**src/rtl/axi_rd_arbiter_pkg.sv**
```systemverilog
// Shared types and constants for the two-requester AXI read arbiter.
// The line geometry must agree with the caches' OFFSET_WIDTH.
package axi_rd_arbiter_pkg;

    localparam int         LINE_WORDS   = 4;
    localparam int         OFFSET_WIDTH = $clog2(LINE_WORDS * 4);
    localparam logic [3:0] ID_I         = 4'd0;
    localparam logic [3:0] ID_D         = 4'd1;
    localparam logic [2:0] SIZE_WORD    = 3'd2;

    typedef enum logic [1:0] {
        IDLE = 2'd0,
        AR   = 2'd1,
        DATA = 2'd2
    } rd_fsm_e;

    typedef struct packed {
        logic [3:0]  id;
        logic [31:0] addr;
        logic [7:0]  len;
        logic [2:0]  size;
    } ar_req_t;

    function automatic ar_req_t mk_ar(input logic [3:0] id, input logic [31:0] addr,
                                      input logic [7:0] len, input logic [2:0] size);
        ar_req_t r;
        r.id   = id;
        r.addr = addr;
        r.len  = len;
        r.size = size;
        return r;
    endfunction

endpackage

```
**src/rtl/axi_rd_arbiter_if.sv**
```systemverilog
// Cache-side request/return signals plus the AXI AR/R channel of the read arbiter.
// 'master' is the arbiter's view, 'slave' the surrounding caches and interconnect.
interface axi_rd_arbiter_if;

    logic        i_rd_req;
    logic [31:0] i_rd_addr;
    logic        i_rd_rdy;
    logic        i_ret_valid;

    logic        d_rd_req;
    logic        d_rd_type;
    logic [1:0]  d_rd_size;
    logic [31:0] d_rd_addr;
    logic        d_rd_rdy;
    logic        d_ret_valid;

    logic        ret_last;
    logic [31:0] ret_data;

    logic        wb_pending;
    logic [27:0] wb_line;

    logic [3:0]  arid;
    logic [31:0] araddr;
    logic [7:0]  arlen;
    logic [2:0]  arsize;
    logic        arvalid;
    logic        arready;

    logic [3:0]  rid;
    logic [31:0] rdata;
    logic        rlast;
    logic        rvalid;
    logic        rready;

    modport master (
        input  i_rd_req, i_rd_addr, d_rd_req, d_rd_type, d_rd_size, d_rd_addr,
               wb_pending, wb_line, arready, rid, rdata, rlast, rvalid,
        output i_rd_rdy, i_ret_valid, d_rd_rdy, d_ret_valid, ret_last, ret_data,
               arid, araddr, arlen, arsize, arvalid, rready
    );

    modport slave (
        output i_rd_req, i_rd_addr, d_rd_req, d_rd_type, d_rd_size, d_rd_addr,
               wb_pending, wb_line, arready, rid, rdata, rlast, rvalid,
        input  i_rd_rdy, i_ret_valid, d_rd_rdy, d_ret_valid, ret_last, ret_data,
               arid, araddr, arlen, arsize, arvalid, rready
    );

endinterface

```
**src/rtl/axi_rd_port_fsm.sv**
```systemverilog
// Per-requester read tracker: IDLE until granted, AR until the address is
// taken, DATA until the registered last beat for this id.
module axi_rd_port_fsm
    import axi_rd_arbiter_pkg::*;
(
    input  logic clk,
    input  logic reset,
    input  logic grant,
    input  logic ar_done,
    input  logic last_beat,
    output logic idle
);

    rd_fsm_e state_q, state_d;

    always_ff @(posedge clk) begin
        if (!reset) state_q <= IDLE;
        else        state_q <= state_d;
    end

    always_comb begin
        state_d = state_q;
        unique case (state_q)
            IDLE:    if (grant)     state_d = AR;
            AR:      if (ar_done)   state_d = DATA;
            DATA:    if (last_beat) state_d = IDLE;
            default:                state_d = IDLE;
        endcase
    end

    always_comb begin
        idle = (state_q == IDLE);
    end

endmodule

```
**src/rtl/axi_rd_arbiter.sv**
```systemverilog
// Shares one AXI AR/R channel pair between icache and dcache, one read
// outstanding per requester, with read data returned through a registered stage.
module axi_rd_arbiter
    import axi_rd_arbiter_pkg::*;
#(
    parameter int         LINE_WORDS = axi_rd_arbiter_pkg::LINE_WORDS,
    parameter logic [3:0] ID_I       = axi_rd_arbiter_pkg::ID_I,
    parameter logic [3:0] ID_D       = axi_rd_arbiter_pkg::ID_D
) (
    input logic              clk,
    input logic              reset,
    axi_rd_arbiter_if.master bus
);

    localparam logic [7:0] LINE_LEN   = 8'(LINE_WORDS - 1);
    localparam logic [1:0] STARVE_MAX = 2'd2;

    ar_req_t     ar_q, ar_d;
    logic        ar_valid_q, ar_valid_d;
    logic [1:0]  starve_q, starve_d;
    logic        ret_vld_i_q, ret_vld_i_d;
    logic        ret_vld_d_q, ret_vld_d_d;
    logic        ret_last_q, ret_last_d;
    logic [31:0] ret_data_q, ret_data_d;

    logic        i_idle, d_idle;
    logic        ar_hs, ar_free, hazard;
    logic        i_cand, d_cand, gnt_i, gnt_d;
    logic        beat_i, beat_d;
    logic [31:0] i_line_addr, d_line_addr;
    logic        unused_i_offset;

    assign unused_i_offset = ^bus.i_rd_addr[OFFSET_WIDTH-1:0];

    // A new AR may be loaded into an empty register or one being drained this cycle.
    always_comb begin
        ar_hs       = ar_valid_q && bus.arready;
        ar_free     = !ar_valid_q || bus.arready;
        hazard      = bus.wb_pending && (bus.wb_line == bus.d_rd_addr[31:OFFSET_WIDTH]);
        i_cand      = reset && bus.i_rd_req && i_idle && ar_free;
        d_cand      = reset && bus.d_rd_req && d_idle && !hazard && ar_free;
        gnt_i       = i_cand && (!d_cand || starve_q == STARVE_MAX);
        gnt_d       = d_cand && !gnt_i;
        i_line_addr = {bus.i_rd_addr[31:OFFSET_WIDTH], {OFFSET_WIDTH{1'b0}}};
        d_line_addr = {bus.d_rd_addr[31:OFFSET_WIDTH], {OFFSET_WIDTH{1'b0}}};
    end

    // Counts consecutive arbitrations the icache lost to the dcache.
    always_comb begin
        starve_d = starve_q;
        if (gnt_i)
            starve_d = '0;
        else if (gnt_d && i_cand && starve_q != STARVE_MAX)
            starve_d = starve_q + 2'd1;
    end

    always_comb begin
        ar_valid_d = ar_valid_q && !bus.arready;
        ar_d       = ar_q;
        if (gnt_d) begin
            ar_valid_d = 1'b1;
            ar_d = bus.d_rd_type ? mk_ar(ID_D, d_line_addr, LINE_LEN, SIZE_WORD)
                                 : mk_ar(ID_D, bus.d_rd_addr, 8'd0, {1'b0, bus.d_rd_size});
        end else if (gnt_i) begin
            ar_valid_d = 1'b1;
            ar_d       = mk_ar(ID_I, i_line_addr, LINE_LEN, SIZE_WORD);
        end
    end

    // Beats for an unknown id or an idle requester are not forwarded.
    always_comb begin
        beat_i      = reset && bus.rvalid && (bus.rid == ID_I) && !i_idle;
        beat_d      = reset && bus.rvalid && (bus.rid == ID_D) && !d_idle;
        ret_vld_i_d = beat_i;
        ret_vld_d_d = beat_d;
        ret_last_d  = (beat_i || beat_d) && bus.rlast;
        ret_data_d  = (beat_i || beat_d) ? bus.rdata : ret_data_q;
    end

    always_ff @(posedge clk) begin
        if (!reset) begin
            ar_valid_q  <= 1'b0;
            ar_q        <= '0;
            starve_q    <= '0;
            ret_vld_i_q <= 1'b0;
            ret_vld_d_q <= 1'b0;
            ret_last_q  <= 1'b0;
            ret_data_q  <= '0;
        end else begin
            ar_valid_q  <= ar_valid_d;
            ar_q        <= ar_d;
            starve_q    <= starve_d;
            ret_vld_i_q <= ret_vld_i_d;
            ret_vld_d_q <= ret_vld_d_d;
            ret_last_q  <= ret_last_d;
            ret_data_q  <= ret_data_d;
        end
    end

    axi_rd_port_fsm u_fsm_i (
        .clk       (clk),
        .reset     (reset),
        .grant     (gnt_i),
        .ar_done   (ar_hs && ar_q.id == ID_I),
        .last_beat (ret_vld_i_q && ret_last_q),
        .idle      (i_idle)
    );

    axi_rd_port_fsm u_fsm_d (
        .clk       (clk),
        .reset     (reset),
        .grant     (gnt_d),
        .ar_done   (ar_hs && ar_q.id == ID_D),
        .last_beat (ret_vld_d_q && ret_last_q),
        .idle      (d_idle)
    );

    assign bus.i_rd_rdy    = gnt_i;
    assign bus.d_rd_rdy    = gnt_d;
    assign bus.arvalid     = ar_valid_q;
    assign bus.arid        = ar_q.id;
    assign bus.araddr      = ar_q.addr;
    assign bus.arlen       = ar_q.len;
    assign bus.arsize      = ar_q.size;
    assign bus.rready      = reset;
    assign bus.i_ret_valid = ret_vld_i_q;
    assign bus.d_ret_valid = ret_vld_d_q;
    assign bus.ret_last    = ret_last_q;
    assign bus.ret_data    = ret_data_q;

    r_beat_routed_a: assert property (@(posedge clk) disable iff (!reset)
        bus.rvalid |-> (beat_i || beat_d))
        else $error("axi_rd_arbiter: R beat with id %0h dropped", bus.rid);

endmodule

```
**src/flat_wrapper.sv**
```systemverilog
// flat-port wrapper written by rule: the top's interface ports become plain ports
module axi_rd_arbiter_flat import axi_rd_arbiter_pkg::*;
#(
    parameter int         LINE_WORDS = axi_rd_arbiter_pkg::LINE_WORDS,
    parameter logic [3:0] ID_I       = axi_rd_arbiter_pkg::ID_I,
    parameter logic [3:0] ID_D       = axi_rd_arbiter_pkg::ID_D
)
  (clk, reset, bus_i_rd_req, bus_i_rd_addr, bus_d_rd_req, bus_d_rd_type, bus_d_rd_size, bus_d_rd_addr, bus_wb_pending, bus_wb_line, bus_arready, bus_rid, bus_rdata, bus_rlast, bus_rvalid, bus_i_rd_rdy, bus_i_ret_valid, bus_d_rd_rdy, bus_d_ret_valid, bus_ret_last, bus_ret_data, bus_arid, bus_araddr, bus_arlen, bus_arsize, bus_arvalid, bus_rready);
  axi_rd_arbiter_if bus_i ();
  input logic clk;
  input logic reset;
  input wire logic [$bits(bus_i.i_rd_req)-1:0] bus_i_rd_req;
  input wire logic [$bits(bus_i.i_rd_addr)-1:0] bus_i_rd_addr;
  input wire logic [$bits(bus_i.d_rd_req)-1:0] bus_d_rd_req;
  input wire logic [$bits(bus_i.d_rd_type)-1:0] bus_d_rd_type;
  input wire logic [$bits(bus_i.d_rd_size)-1:0] bus_d_rd_size;
  input wire logic [$bits(bus_i.d_rd_addr)-1:0] bus_d_rd_addr;
  input wire logic [$bits(bus_i.wb_pending)-1:0] bus_wb_pending;
  input wire logic [$bits(bus_i.wb_line)-1:0] bus_wb_line;
  input wire logic [$bits(bus_i.arready)-1:0] bus_arready;
  input wire logic [$bits(bus_i.rid)-1:0] bus_rid;
  input wire logic [$bits(bus_i.rdata)-1:0] bus_rdata;
  input wire logic [$bits(bus_i.rlast)-1:0] bus_rlast;
  input wire logic [$bits(bus_i.rvalid)-1:0] bus_rvalid;
  output wire logic [$bits(bus_i.i_rd_rdy)-1:0] bus_i_rd_rdy;
  output wire logic [$bits(bus_i.i_ret_valid)-1:0] bus_i_ret_valid;
  output wire logic [$bits(bus_i.d_rd_rdy)-1:0] bus_d_rd_rdy;
  output wire logic [$bits(bus_i.d_ret_valid)-1:0] bus_d_ret_valid;
  output wire logic [$bits(bus_i.ret_last)-1:0] bus_ret_last;
  output wire logic [$bits(bus_i.ret_data)-1:0] bus_ret_data;
  output wire logic [$bits(bus_i.arid)-1:0] bus_arid;
  output wire logic [$bits(bus_i.araddr)-1:0] bus_araddr;
  output wire logic [$bits(bus_i.arlen)-1:0] bus_arlen;
  output wire logic [$bits(bus_i.arsize)-1:0] bus_arsize;
  output wire logic [$bits(bus_i.arvalid)-1:0] bus_arvalid;
  output wire logic [$bits(bus_i.rready)-1:0] bus_rready;
  assign bus_i.i_rd_req = bus_i_rd_req;
  assign bus_i.i_rd_addr = bus_i_rd_addr;
  assign bus_i.d_rd_req = bus_d_rd_req;
  assign bus_i.d_rd_type = bus_d_rd_type;
  assign bus_i.d_rd_size = bus_d_rd_size;
  assign bus_i.d_rd_addr = bus_d_rd_addr;
  assign bus_i.wb_pending = bus_wb_pending;
  assign bus_i.wb_line = bus_wb_line;
  assign bus_i.arready = bus_arready;
  assign bus_i.rid = bus_rid;
  assign bus_i.rdata = bus_rdata;
  assign bus_i.rlast = bus_rlast;
  assign bus_i.rvalid = bus_rvalid;
  assign bus_i_rd_rdy = bus_i.i_rd_rdy;
  assign bus_i_ret_valid = bus_i.i_ret_valid;
  assign bus_d_rd_rdy = bus_i.d_rd_rdy;
  assign bus_d_ret_valid = bus_i.d_ret_valid;
  assign bus_ret_last = bus_i.ret_last;
  assign bus_ret_data = bus_i.ret_data;
  assign bus_arid = bus_i.arid;
  assign bus_araddr = bus_i.araddr;
  assign bus_arlen = bus_i.arlen;
  assign bus_arsize = bus_i.arsize;
  assign bus_arvalid = bus_i.arvalid;
  assign bus_rready = bus_i.rready;
  axi_rd_arbiter #(.LINE_WORDS(LINE_WORDS), .ID_I(ID_I), .ID_D(ID_D)) u_core (.clk(clk), .reset(reset), .bus(bus_i));
endmodule
```
**config.mk**
```make
export PLATFORM = ihp-sg13g2
export DESIGN_NAME = axi_rd_arbiter_flat
export DESIGN_NICKNAME = d
export VERILOG_FILES = /design/src/rtl/axi_rd_arbiter_pkg.sv /design/src/rtl/axi_rd_arbiter_if.sv /design/src/rtl/axi_rd_port_fsm.sv /design/src/rtl/axi_rd_arbiter.sv /design/src/flat_wrapper.sv
export SDC_FILE = /design/constraint.sdc
export NUM_CORES = 1
export LEC_CHECK = 0
export ABC_AREA = 1
export BUFFER_PORTS_ARGS = -buffer_cell sg13g2_buf_2
export CAP_MARGIN = 20
export CORE_ASPECT_RATIO = 1.5
export CORE_MARGIN = 25
export CORE_UTILIZATION = 53
export CTS_BUF_LIST = sg13g2_buf_8
export DETAILED_ROUTE_END_ITERATION = 7
export HOLD_SLACK_MARGIN = 0.02
export PLACE_DENSITY = 0.89
export RECOVER_POWER = 100
export SYNTH_ARGS = -nofsm -noshare
export SYNTH_HDL_FRONTEND = slang
export SYNTH_SLANG_ARGS = --single-unit
export TNS_END_PERCENT = 10
```
**constraint.sdc**
```tcl
create_clock -name clk -period 2.6 [get_ports clk]
set_input_delay 0.26 -clock clk [delete_from_list [all_inputs] [get_ports clk]]
set_output_delay 0.26 -clock clk [all_outputs]
set_load 0.05 [all_outputs]
```
==> impl_metrics.json, run 1 <==
{
  "status": "complete, but fails checks",
  "violations": "fanout limit",
  "powerDensity_nw_per_um2": 311,
  "groute.usage.overall": 0.0998,
  "detail-route-antenna-nets": 0,
  "finalPower_mw": 3.15,
  "ios": 225,
  "slew_headroom": 0.872,
  "synth_cell_types": 28,
  "fin_nets": 960,
  "setup.worst_path.start": "u_core.bus.arvalid",
  "ys_seq_area_frac": 0.502,
  "min_period_over_period": 0.762,
  "crit_family": "buffers and inverters",
  "cts-root-buf": "buf_8",
  "drt_iter0_drc": 210,
  "cts_buffers": 17,
  "ctsHoldBuffers": 0,
  "start_util": 0.546,
  "n_fill_cell": 713,
  "die_h_um": 197,
  "num_antenna_cells": 0,
  "drc": 0,
  "critPathArrivalTime_ns": 1.72,
  "yosysWarnings": 1,
  "grt_pass1_wl_mm": 31.3,
  "netlist_instances": 507,
  "cts_max_level": 4,
  "grt_max_degree": 17,
  "n_tap_cell": 0,
  "wl_metal3_mm": 9.11,
  "clkSinkCount": 78,
  "drt-pass1-iter-count": 4,
  "metal2_length_mm": 11.3,
  "grt_pass1_vias": 4247,
  "die_x_um": 148,
  "cp_common_cell": "buf_1",
  "skew_ns": 0.00606,
  "max_stage_delay_ns": 0.29,
  "netlist_area_um2": 7610,
  "endpoint_kind": "output pin",
  "utilization": 0.727,
  "worst_pin_slew_ns": 0.321,
  "drt-wirelength-per-cell_um": 25.9,
  "fin_hold_ws_ns": 0.174,
  "leakage_nw": 289,
  "slew_violations": 0,
  "min-delay-start": "bus_rid[0]",
  "reg2reg_from": "u_core.bus.arvalid",
  "syn_to_final_growth_pct": 33.0,
  "fp.dieArea_um2": 29100,
  "dp_hpwl_mm": 18.1,
  "grt_setup_unrepaired": "no",
  "hold_viol_final": 0,
  "postCtsSetupRepairBufs": 0,
  "drv_fanout": 1,
  "hp-class": "primary input to flop",
  "crit_chain": "nand2b_1, nand2_1, inv_1, and3_1, nand2_1, a21oi_1, buf_1, buf_1, buf_1",
  "setup_viol": 0,
  "ir_drop_v": 0.00352,
  "placementRows": 38,
  "vias_per_cell": 5.15,
  "post_cts_resized": 0,
  "core-area_um2": 13900,
  "clk_pin_slew_ns": 0.03,
  "maxCapViolCount": 0,
  "antenna_found_initial": 0,
  "worstPathMaxFanout": 8,
  "setup_tns_ns": 0,
  "top_layer": "Metal4",
  "worstSkewPairLatency_ns": 0.23,
  "crit_required_ns": 2.34,
  "io_buffers": 210,
  "routabilityCongestion": 0.615,
  "critPathSlowestCell": "a21oi_1",
  "min_period_ns": 1.98,
  "vias": 4232,
  "yosys_register_bits": 78,
  "drt_wl_total_mm": 21.2,
  "routed-wl-metal4_um": 779,
  "critPathLaunchType": "flop",
  "grt_remaining_overflow": 0,
  "cts_tree": "built",
  "final_layout_size_suffix_gt1_frac": 0.199,
  "fmax_mhz": 505,
  "clock_path_buffers": 2,
  "crit_buf_inv": 4,
  "critPathKind": "flop to output pin",
  "syn_avg_cell_area_um2": 15.0
}
==> Yosys cell counts <==
master	number	area [um^2]
nand2b_1	5	45.4
buf_2	4	36.3
buf_1	20	145
tiehi	1	7.26
inv_4	2	21.8
buf_8	10	236
inv_8	1	18.1
nand4_1	1	10.9
a21oi_2	5	72.6
o21ai_1	65	590
nand3_1	5	45.4
nand2_1	73	530
dfrbpq_1	78	3820
nor2_2	3	32.7
nor2b_1	5	45.4
nor2_1	36	261
xnor2_1	14	203
nor4_1	1	10.9
inv_1	57	310
a21oi_1	97	880
buf_16	1	45.4
inv_2	6	43.5
nor3_1	2	18.1
buf_4	3	43.5
xor2_1	2	29.0
and3_1	1	12.7
tielo	1	7.26
nand2_2	8	87.1
==> layout by cell type, fill, tap and decap left out, types with 2 or more instances in the layout <==
master      n
nor2_1     38
o21ai_1    65
buf_2     132
dfrbpq_1   78
tielo      10
a21oi_1   101
nor3_1      2
nand3_1     5
buf_8      17
xor2_1      2
inv_2       6
xnor2_1    14
nand2_2     5
nor2b_1     5
nand2b_1    5
tiehi      78
inv_1      61
buf_1     115
nand2_1    76
==> worst reg2reg max path: stages (launching register included) <==
cell and delay, ns:
dfrbpq_1 0.18, nand2b_1 0.05, nand2_1 0.05, inv_1 0.05
and3_1 0.16, nand2_1 0.12, a21oi_1 0.29, inv_1 0.26
buf_1 0.19, nor2_1 0.24, nand2_1 0.11, a21oi_1 0.08
==> final timing paths <==
kind	end	slack, ns	cells after the start
hold reg to reg	u_core.bus.ret_data[24]	0.28	2
hold / removal	u_core.bus.i_ret_valid	0.17	2
setup / recovery	bus_d_rd_rdy	0.62	9
setup reg to reg	u_core.bus.araddr[2]	0.66	11
==> flip-flops by register name (all words and copies together), names as in the netlist, 2 cells and up <==
| name | cells |
|---|---|
| u_core.bus.araddr | 32 |
| u_core.starve_q | 2 |
| u_core.bus.arsize | 2 |
| u_core.u_fsm_i.state_q | 2 |
| u_core.u_fsm_d.state_q | 2 |
| u_core.bus.ret_data | 32 |
==> metal layers <==
metal | track usage | up-vias
Metal1 | - | 2225
Metal2 | 0.261 | 1899
Metal3 | 0.147 | 108
Metal4 | 0.00408 | 0
Metal5 | 0 | -
==> area by class of cell <==
cell class                 count  area (um^2)  area share
multi-input combinational    323         2830       0.280
timing repair buffer         247         2030       0.201
tie                           88          639      0.0631
sequential                    78         3820       0.378
clock inverter                 2         10.9     0.00108
inverter                      66          383      0.0378
clock buffer                  17          401      0.0396
==> power by group <==
part	switching (mW)	internal (mW)
Sequential	0.0333	1.75
Combinational	0.405	0.171
Clock	0.306	0.477
==> kinds of logic (layout without fill, tap and decap cells) <==
family,after synthesis,in the layout,share of synthesized area
buffers and inverters,104,332,0.118
XOR/XNOR,16,16,0.0305
AO/OA/AOI/OAI,167,167,0.203
AND/OR/NAND/NOR,140,140,0.144
flip-flops,78,78,0.502
other,2,88,0.00191
==> stage by stage <==
stage | setup slack (ns) | instance area (um^2) | instances
detailed placement | 0.791 | 9900 | 802
floorplan | 1.36 | 8230 | 593
global route | 0.440 | 10100 | 821
global placement | 0.883 | 9900 | 802
finish | 0.618 | 10100 | 821
CTS | 0.788 | 10300 | 821
Power figures use the tool's default switching activity.
==> run 2: changes to the inputs <==
- ABC_AREA: 1 -> 0
- CORE_UTILIZATION: 53 -> 48
- PLACE_DENSITY: 0.89 -> 0.83
- clock period: 2.6 -> 1.9 ns (I/O delays scaled with it)
==> impl_metrics.json, run 2 <==
{
  "cts_tree": "built",
  "synth_cell_types": 28,
  "synthFlopType": "dfrbpq_1",
  "placementRows": 39,
  "p_int_mw": 3.24,
  "crit_required_ns": 1.71,
  "vias_per_cell": 5.40,
  "grt_setup_unrepaired": "no",
  "grt_pass1_vias": 4092,
  "io_buffers": 210,
  "metal3_usage": 0.149,
  "ctsHoldBuffers": 0,
  "syn_to_final_growth_pct": 38.1,
  "status": "complete, but fails checks",
  "drv_fanout": 1,
  "p_sw_mw": 0.918,
  "skew_ns": 0.00339,
  "leakage_nw": 338,
  "routabilityCongestion": 0.635,
  "num_antenna_cells": 0,
  "hold_viol_final": 0,
  "placed_cells": 730,
  "start_util": 0.492,
  "fmax_mhz": 594,
  "p_sw_frac": 0.221,
  "worst_pin_slew_ns": 0.460,
  "netlist_instances": 433,
  "syn_avg_cell_area_um2": 16.5,
  "post_cts_resized": 0,
  "postCtsSetupRepairBufs": 0,
  "final_cells": 749,
  "ios": 225,
  "endpoint_kind": "output pin",
  "cts_max_level": 4,
  "min_period_over_period": 0.886,
  "global_route.usage.metal2": 0.230,
  "cp_common_cell": "buf_2",
  "clkPwrFrac": 0.257,
  "fin_nets": 888,
  "maxCapViolCount": 0,
  "slew_headroom": 0.816,
  "critPathLaunchType": "primary input",
  "vias": 4041,
  "drt_wl_total_mm": 20.8,
  "fin_hold_ws_ns": 0.122,
  "grt-busiest-layer": "Metal2",
  "critPathSlowestCell": "a21o_1",
  "critPathKind": "primary input to output pin",
  "yosys.area.top_type_share": 0.533,
  "detail-route-antenna-nets": 0,
  "hp-class": "primary input to flop",
  "n_tap_cell": 0,
  "synth_top_area_cell": "dfrbpq_1",
  "synth_common_cells": "dfrbpq_1 (78), nand2_1 (63), a21oi_1 (38), nor2_1 (38), o21ai_1 (37)",
  "final_layout_size_suffix_gt1_frac": 0.215,
  "drc": 0,
  "crit_chain": "buf_2, xnor2_1, nand4_1, nor4_2, a21o_1, o21ai_1, inv_2, buf_2",
  "grt_pass1_wl_mm": 29.8,
  "drt_iter0_drc": 240,
  "worstPathMaxFanout": 8,
  "crit_buf_inv": 3,
  "layout_commonest_cell": "buf_2",
  "synth_area_leaders": "dfrbpq_1 (53%), nand2_1 (6.4%), a221oi_1 (5.9%), xnor2_1 (5.7%), a21oi_1 (4.8%)",
  "die_x_um": 150,
  "layout_common_cells": "buf_2 (138), buf_1 (113), dfrbpq_1 (78), tiehi (78), nand2_1 (63)",
  "yosysWarnings": 1,
  "cts_buffers": 17,
  "min_period_ns": 1.68,
  "netlist_area_um2": 7170,
  "slew_violations": 0,
  "powerDensity_nw_per_um2": 420,
  "setup_viol": 0,
  "drt-wirelength-per-cell_um": 27.7,
  "comb_power_share": 0.160,
  "max_stage_delay_ns": 0.25,
  "setup_tns_ns": 0,
  "core-area_um2": 14600,
  "clk_pin_slew_ns": 0.03,
  "synthMostInstantiatedCell": "dfrbpq_1",
  "ys_seq_area_frac": 0.533,
  "groute.usage.overall": 0.0928,
  "yosys_register_bits": 78,
  "clkSinkCount": 78,
  "grt_remaining_overflow": 0,
  "clock_path_buffers": 2,
  "grtUsagemetal4": 0.00108,
  "crit_family": "simple AND/OR/NAND/NOR gates",
  "dp_hpwl_mm": 18.1,
  "fp.dieArea_um2": 29900,
  "die_h_um": 200,
  "drt-pass1-iter-count": 5,
  "grt_max_degree": 17,
  "violations": "fanout limit",
  "antenna_found_initial": 0,
  "worstSkewPairLatency_ns": 0.22,
  "cts-root-buf": "buf_8",
  "ir_drop_v": 0.00465,
  "critPathArrivalTime_ns": 1.49,
  "p_seq_frac": 0.583
}
[run 2: per-layer routing]
metal / vias to the layer above / wire (um) / share of wire
Metal4: 4 / 482 / 0.023
Metal1: 2068 / - / -
Metal5: - / 13 / 0.00063
Metal2: 1852 / 10500 / 0.51
Metal3: 117 / 9750 / 0.47
[run 2: power by group through the flow]
| stage | Sequential, mW | Combinational (mW) | Clock [mW] |
|---|---|---|---|
| after floorplan | 2.64 | 0.225 | 0 |
| after global placement | 2.44 | 0.677 | 0 |
| after detailed placement | 2.44 | 0.690 | 0 |
| after CTS | 2.43 | 0.692 | 1.09 |
| after global routing | 2.43 | 0.711 | 1.15 |
| final | 2.42 | 0.663 | 1.07 |
[run 2: cell families (layout without fill, tap and decap cells)]
kind of cell              Yosys count  count (layout)  share of synthesized area
other                               2              88                    0.00203
buffers and inverters              77             307                     0.0782
xor gates and xnor gates           28              28                     0.0567
and+or+nand+nor                   133             133                      0.156
AOI/OAI and AO/OA                 115             115                      0.173
DFF                                78              78                      0.533
[run 2: final timing paths]
path                                  start                 endpoint  slack [ns]  depth (start not counted)
setup / recovery          bus_d_rd_addr[20]             bus_i_rd_rdy        0.22                          8
hold / removal                    bus_rlast      u_core.bus.ret_last        0.12                          3
setup reg to reg  u_core.u_fsm_d.state_q[0]    u_core.bus.araddr[10]        0.27                          7
hold reg to reg     u_core.bus.ret_data[20]  u_core.bus.ret_data[20]        0.29                          2
[run 2: worst min-delay path: cells and delay by family]
kind	cells	cell delay, ns
buf+inv	2	0.09
simple gates	1	0.03
[run 2: area by class of cell]
type                       instances  area (um^2)
fill                             761         4680
sequential                        78         3820
multi-input combinational        276         2750
timing repair buffer             251         2070
tie                               88          639
clock buffer                      17          401
inverter                          37          203
clock inverter                     2         10.9
[run 2: stage by stage]
step,worst slack [ns],utilization,instance area [um^2],power [mW]
CTS,0.237,0.690,10100,4.21
global placement,0.229,0.661,9640,3.11
finish,0.216,0.679,9900,4.15
global route,0.0822,0.679,9900,4.29
floorplan,0.580,-,7790,2.86
detailed placement,0.146,0.661,9640,3.13
==> run 3: changes to the inputs <==
- RECOVER_POWER: 100 -> 25
==> impl_metrics.json, run 3 (synthesized netlist as in run 2, its figures left out) <==
{
  "status": "complete, but fails checks",
  "violations": "fanout limit",
  "drt-wirelength-per-cell_um": 27.8,
  "clkPwrFrac": 0.257,
  "endpoint_kind": "output pin",
  "vias_per_cell": 5.40,
  "antenna_found_initial": 0,
  "clk_pin_slew_ns": 0.03,
  "vias": 4045,
  "slew_headroom": 0.881,
  "crit_required_ns": 1.71,
  "comb_power_share": 0.162,
  "routabilityCongestion": 0.635,
  "ir_drop_v": 0.00465,
  "syn_to_final_growth_pct": 39.4,
  "critPathArrivalTime_ns": 1.46,
  "fin_ws_ns": 0.246,
  "cts_buffers": 17,
  "grt_max_degree": 17,
  "worstSkewPairLatency_ns": 0.23,
  "drt_wl_total_mm": 20.9,
  "setup_viol": 0,
  "min_period_ns": 1.65,
  "maxCapViolCount": 0,
  "dp_hpwl_mm": 18.1,
  "dp_slack_ns": 0.146,
  "num_antenna_cells": 0,
  "drt-pass1-iter-count": 5,
  "fmax_mhz": 605,
  "critPathLaunchType": "flop",
  "final_layout_size_suffix_gt1_frac": 0.274,
  "n_tap_cell": 0,
  "p_int_mw": 3.25,
  "detail-route-antenna-nets": 0,
  "skew_ns": 0.00348,
  "clkSinkCount": 78,
  "drc": 0,
  "p_sw_frac": 0.221,
  "powerDensity_nw_per_um2": 418,
  "utilization": 0.685,
  "drt_iter0_drc": 257,
  "ctsHoldBuffers": 0,
  "n_fill_cell": 743,
  "hold_viol_final": 0,
  "post_cts_resized": 0,
  "setup_tns_ns": 0,
  "drv_fanout": 1,
  "die_x_um": 150,
  "layout_common_cells": "buf_2 (178), dfrbpq_1 (78), tiehi (78), buf_1 (73), nand2_1 (63)",
  "io_buffers": 210,
  "core-area_um2": 14600,
  "hp-class": "primary input to flop",
  "slew_violations": 0,
  "clock_path_buffers": 2,
  "cts_tree": "built",
  "cts_max_level": 4,
  "ios": 225,
  "p_seq_frac": 0.581,
  "start_util": 0.492,
  "finalPower_mw": 4.17,
  "postCtsSetupRepairBufs": 0,
  "min_period_over_period": 0.870,
  "critPathKind": "flop to output pin",
  "grt_pass1_wl_mm": 29.8,
  "die_h_um": 200,
  "grt_setup_unrepaired": "no",
  "fin_nets": 888,
  "worstPathMaxFanout": 8,
  "p_sw_mw": 0.923,
  "layout_commonest_cell": "buf_2",
  "fp.dieArea_um2": 29900,
  "worst_pin_slew_ns": 0.298,
  "cts-root-buf": "buf_8",
  "placementRows": 39,
  "grt_remaining_overflow": 0,
  "groute.usage.overall": 0.0928,
  "leakage_nw": 338,
  "grt_pass1_vias": 4092
}
[run 3: changes by cell type in the layout (fill, tap and decap cells not counted)]
cell    change
nor2_2      +1
a21o_1      -1
nor3_2      +2
nor2_1      -1
buf_1      -40
buf_2      +40
a21o_2      +1
nor3_1      -2
[run 3: layout make-up]
cell class,instances,area [um^2],area share
repair buffers,251,2140,0.215
tie cells,88,639,0.0639
multi-input cells,276,2770,0.277
inverters,37,203,0.0203
clock buffers,17,401,0.0401
flip-flops and latches,78,3820,0.383
clock inverters,2,10.9,0.00109
[run 3: critical path, cell delays in order, from the launching register on]
cell and delay, ns:
dfrbpq_1 0.19, nor2_2 0.10, nand4_1 0.23, a21o_2 0.24, o21ai_1 0.18, inv_2 0.13
buf_2 0.17
[run 3: worst paths after layout]
check	from	end	slack [ns]	depth (start not counted)
setup / recovery	u_core.u_fsm_d.state_q[0]	bus_i_rd_rdy	0.25	6
hold / removal	bus_rlast	u_core.bus.ret_last	0.12	3
setup reg to reg	u_core.u_fsm_d.state_q[0]	u_core.bus.araddr[10]	0.30	7
hold reg to reg	u_core.bus.ret_data[20]	u_core.bus.ret_data[20]	0.29	2
[run 3: power by group through the flow]
stage | Sequential [mW] | Combinational, mW | Clock (mW)
floorplan | 2.64 | 0.225 | 0
detailed placement | 2.44 | 0.690 | 0
global placement | 2.44 | 0.677 | 0
CTS | 2.43 | 0.692 | 1.09
finish | 2.42 | 0.677 | 1.07
global route | 2.43 | 0.725 | 1.15
[run 3: per-stage QoR]
step,instance area (um^2),cells,hold WS (ns)
finish,9990,749,0.120
global route,9990,749,0.101
CTS,10100,749,0.105
detailed placement,9640,730,0.288
global placement,9640,730,0.282
floorplan,7790,519,0.277
[run 3: metal layers]
layer | GRT usage | part of all wire | up-vias | routed length, um
Metal5 | 0 | 0 | - | 0
Metal1 | - | - | 2068 | -
Metal2 | 0.230 | 0.50 | 1865 | 10400
Metal3 | 0.149 | 0.47 | 112 | 9850
Metal4 | 0.00108 | 0.029 | 0 | 598
